### config.mk
export PLATFORM = asap7
export DESIGN_NAME = regfile_dump
export DESIGN_NICKNAME = d
export VERILOG_FILES = /design/src/rtl/regfile_dump.sv
export SDC_FILE = /design/constraint.sdc
export NUM_CORES = 1
export LEC_CHECK = 0
export CELL_PAD_IN_SITES_DETAIL_PLACEMENT = 1
export CELL_PAD_IN_SITES_GLOBAL_PLACEMENT = 2
export CORE_MARGIN = 1.2
export CORE_UTILIZATION = 38
export CORNER = TC
export DETAILED_ROUTE_END_ITERATION = 8
export DONT_BUFFER_PORTS = 1
export GPL_TIMING_DRIVEN = 1
export PLACE_DENSITY = 0.89
export SLEW_MARGIN = 20
export SYNTH_ARGS = -nofsm -noshare
export SYNTH_HDL_FRONTEND = slang
export SYNTH_SLANG_ARGS = --single-unit
### constraint.sdc
# times in ps, capacitances in fF
create_clock -name clk -period 270 [get_ports clk]
set_input_delay 40.5 -clock clk [delete_from_list [all_inputs] [get_ports clk]]
set_output_delay 40.5 -clock clk [all_outputs]
set_load 10 [all_outputs]
### src/rtl/regfile_dump.sv
// regfile_dump: walks the register file through one read port and streams (index, value) beats over valid/ready; ports clk, rst, start, rf_addr/rf_data (read port), out_valid/out_ready/out_idx/out_data (beat stream), busy, dump_done
module regfile_dump #(
  parameter int NREGS   = 32,
  parameter int AW      = 5,
  parameter int DW      = 32,
  parameter bit SKIP_X0 = 1'b0
) (
  input  logic          clk,
  input  logic          rst,
  input  logic          start,
  output logic [AW-1:0] rf_addr,
  input  logic [DW-1:0] rf_data,
  output logic          out_valid,
  input  logic          out_ready,
  output logic [AW-1:0] out_idx,
  output logic [DW-1:0] out_data,
  output logic          busy,
  output logic          dump_done
);
  typedef enum logic [1:0] {IDLE, READ, SEND, DONE} state_t;
  state_t state;
  logic [AW-1:0] idx;
  assign rf_addr = idx;
  always_ff @(posedge clk) begin
    if (rst) begin
      state     <= IDLE;
      idx       <= '0;
      out_idx   <= '0;
      out_data  <= '0;
      out_valid <= 1'b0;
      busy      <= 1'b0;
      dump_done <= 1'b0;
    end else begin
      dump_done <= 1'b0;
      case (state)
        IDLE: if (start) begin
          idx   <= SKIP_X0 ? AW'(1) : AW'(0);
          busy  <= 1'b1;
          state <= READ;
        end
        READ: begin
          out_data  <= rf_data;
          out_idx   <= idx;
          out_valid <= 1'b1;
          state     <= SEND;
        end
        SEND: if (out_ready) begin
          out_valid <= 1'b0;
          if (idx == AW'(NREGS - 1)) begin
            dump_done <= 1'b1;
            state     <= DONE;
          end else begin
            idx   <= idx + AW'(1);
            state <= READ;
          end
        end
        DONE: begin
          busy  <= 1'b0;
          idx   <= '0;
          state <= IDLE;
        end
        default: state <= IDLE;
      endcase
    end
  end
endmodule

==> run_results.csv <==
group,metric,value,unit
logic_synthesis,synth.cell_area,29.9,µm²
critical_path,path_common_cell,"BUFx3",
finish,nFillCells,473,
run,max_cap_violations,0,
logic_synthesis,synthCells,235,
placement,dpl.hpwl,478,µm
die,io_pins,81,
timing,timing.final.hold_violations,0,
clock_tree,cts_resized,0,
clock_tree,clkSinkCount,47,
logic_synthesis,ys_seq_elements,47,
routing,wl_m3,272,µm
logic_synthesis,synth_simple_gate_area_share,0.180,
logic_synthesis,synth_xor_area_frac,0,
timing,finalSetupViolations,0,
die,initial_core_util,0.393,
finish,commonest_cells_after_routing_fill_and_taps_aside,"50 x INVx1, 47 x DFFHQNx1, 38 x OA211x2, 37 x OR3x1, 15 x BUFx3",
global_routing,grt_pass1_wl,1040,µm
routing,routedLengthm2,247,µm
global_routing,overflow,0,
power,power.static_leakage,27.6,nW
power,vdd.ir_drop.worst,2.75,mV
critical_path,critical_path.slowest_cell,"DFFHQNx1",
routing,routed_wire_length_per_instance,2.13,µm
logic_synthesis,synthesis.yosys.warnings,1,
clock_tree,worstSkewPairLatency,56,ps
timing,timing_worst_slew_pin_value,130,ps
placement,port_buffers,0,
logic_synthesis,synth.avg_cell_area,0.127,µm²
die,die_w,11.3,µm
critical_path,worst_ep_arrival_time,208,ps
timing,rsz0062_at_grt,"no",
routing,routed_via_density,6.95,
status,outcome,"finished clean",
critical_path,crit_path_start_kind,"register",
routing,routed-wl-m4,84,µm
die,chipHeight,11.3,µm
finish,syn_to_final_growth,8.48,%
timing,slew_headroom,0.593,
die,dieArea,127,µm²
finish,final-seq-area,13.7,µm²
timing,setup_tns,0,ps
critical_path,worst_ep_required_time,230,ps
logic_synthesis,synthesis.nets,271,
critical_path,worst-setup-path-type,"register to output pin",
routing,drt-initial-drc-count,50,
critical_path,cp_slowest_stage_delay,62,ps
critical_path,crit_fanout,5,
die,fp-row-count,32,
timing,final.period_utilization,0.921,
finish,antennaDiodeCount,0,
routing,drc_errors,0,
routing,drt_wl_total,652,µm
timing,finalClockSkew,6.27,ps
finish,final_core_util,0.427,
critical_path,timing.critical_path.to_type,"output pin",
timing,maxClockFrequency,4020,MHz
power,p_per_area,14000,mW/mm²
finish,post_route_cells_drive_above_1_share,0.318,
finish,multiInputGateArea,12.3,µm²
worst_hold_path,hp-start,"out_ready",
finish,final_net_count,277,
global_routing,via_count_of_the_first_global_routing_pass,2033,
placement,gp_routability_congestion,0.503,
logic_synthesis,synth_comb_area_leader,"compound AO/OA/AOI/OAI gates",
clock_tree,cts_tree,"done",
logic_synthesis,synthAdderAreaFrac,0,
routing,dr_total_vias,2126,
global_routing,grt_start_max_net_pins,47,
clock_tree,cts_clk_pin_slew_worst_paths,42,ps
die,core-area,76.0,µm²
logic_synthesis,netlist-cell-type-count,31,
worst_hold_path,min-delay-path-class,"input pin to register",
clock_tree,root_buffer,"BUFx2",
global_routing,grt_util_all_layers,0.0638,
clock_tree,clk_buf_depth,2,
routing,drt_pre_antenna_iters,4,
finish,mostFrequentLayoutCell,"INVx1",
clock_tree,cts_inserted_buffers,5,
logic_synthesis,yosysSeqAreaShare,0.458,
critical_path,crit-reg2reg-launch,"state[0]$_SDFFE_PP0P_",
critical_path,path_cells,"BUFx3 -> INVx1 -> BUFx3",
timing,period_needed,249,ps
logic_synthesis,complex_gate_fraction_of_the_synthesized_area,0.232,
timing,maxSlewViolCount,0,
clock_tree,clock_tree.htree_level_count,2,
critical_path,cp-startpoint,"rf_addr[2]$_SDFFE_PP0P_",
routing,ant_nets,0,
stage by stage:
| step | area, µm² | hold WS (ps) | power, W | std cells | worst slack [ps] |
|---|---|---|---|---|---|
| after floorplan | 29.9 | 50.1 | 0.000352 | 235 | 51.9 |
| after global placement | 31.5 | 51.4 | 0.000358 | 295 | 43.4 |
| after detailed placement | 31.5 | 51.3 | 0.000359 | 295 | 39.7 |
| after CTS | 32.4 | 1.94 | 0.000458 | 305 | 20.7 |
| after global routing | 32.5 | 1.80 | 0.000468 | 306 | 11.3 |
| final | 32.5 | 6.24 | 0.000454 | 306 | 21.3 |
critical path, delay by kind of cell (launching register included):
family / cells / cell delay, ps
buffers and inverters: 3 / 89
flip-flops: 1 / 62
synth_stat cells:
library cell | count | share of area
BUFx6f | 2 | 0.0097
INVx2 | 1 | 0.0019
NOR2x1 | 3 | 0.0088
AND3x1 | 4 | 0.012
OA21x2 | 2 | 0.0068
BUFx2 | 16 | 0.039
OR5x1 | 2 | 0.0078
NAND2x1 | 2 | 0.0058
AO22x2 | 1 | 0.0049
OR3x1 | 37 | 0.11
AO22x1 | 1 | 0.0044
INVx1 | 50 | 0.073
AO21x1 | 7 | 0.020
AO32x2 | 1 | 0.0044
AOI21x1 | 2 | 0.0078
INVx3 | 1 | 0.0024
NOR3x1 | 1 | 0.0054
BUFx4f | 1 | 0.0039
OR4x1 | 1 | 0.0034
NAND3x1 | 1 | 0.0054
DFFHQNx1 | 47 | 0.46
AND2x2 | 4 | 0.012
AND5x1 | 2 | 0.0078
AO21x2 | 1 | 0.0034
AND4x2 | 1 | 0.0039
AOI211x1 | 2 | 0.012
OA31x2 | 1 | 0.0073
OAI21x1 | 1 | 0.0039
AO32x1 | 1 | 0.0039
OA211x2 | 38 | 0.15
AO221x1 | 1 | 0.0049
state kept, by name, summed over array words and instances, names as in the netlist:
name / cells
dump_done: 1
out_valid: 1
out_idx: 5
out_data: 32
state: 2
rf_addr: 5
busy: 1
final timing paths:
check,end,slack (ps),depth (start not counted)
worst min-delay path,out_valid$_SDFFE_PP0P_,6,3
worst max register to register,out_data[27]$_SDFFE_PP0P_,33,3
worst min register to register,rf_addr[4]$_SDFFE_PP0P_,74,2
worst max-delay path,rf_addr[2],21,3
layout make-up:
cell class	count	area share
well taps	64	0.0575
repair buffers	18	0.0472
clock buffers	8	0.0220
multi-input cells	117	0.380
inverters	52	0.0714
flip-flops and latches	47	0.422
where the power goes:
group	internal, W	total [W]	leakage (nW)	switching [W]
Combinational	0.0000307	0.000119	16.3	0.0000878
Sequential	0.000226	0.000231	10.5	0.00000462
Clock	0.0000416	0.000105	0.784	0.0000631
routing by layer:
metal / track usage / share of wire
M5: 0.0246 / 0.074
M3: 0.118 / 0.42
M6: 0 / 0
M2: 0.140 / 0.38
M4: 0.0299 / 0.13
M7: 0 / 0
repair_timing:
item | CTS | global route
hold buffers | 2 | 1
setup buffers | 0 | 0
hold endpoints to repair | 5 | 1
kinds of logic after synthesis:
| logic type | count (synthesis) |
|---|---|
| DFF | 47 |
| and+or+nand+nor | 58 |
| buffers and inverters | 71 |
| AOI/OAI and AO/OA | 59 |
(Power assumes the default switching activity.)
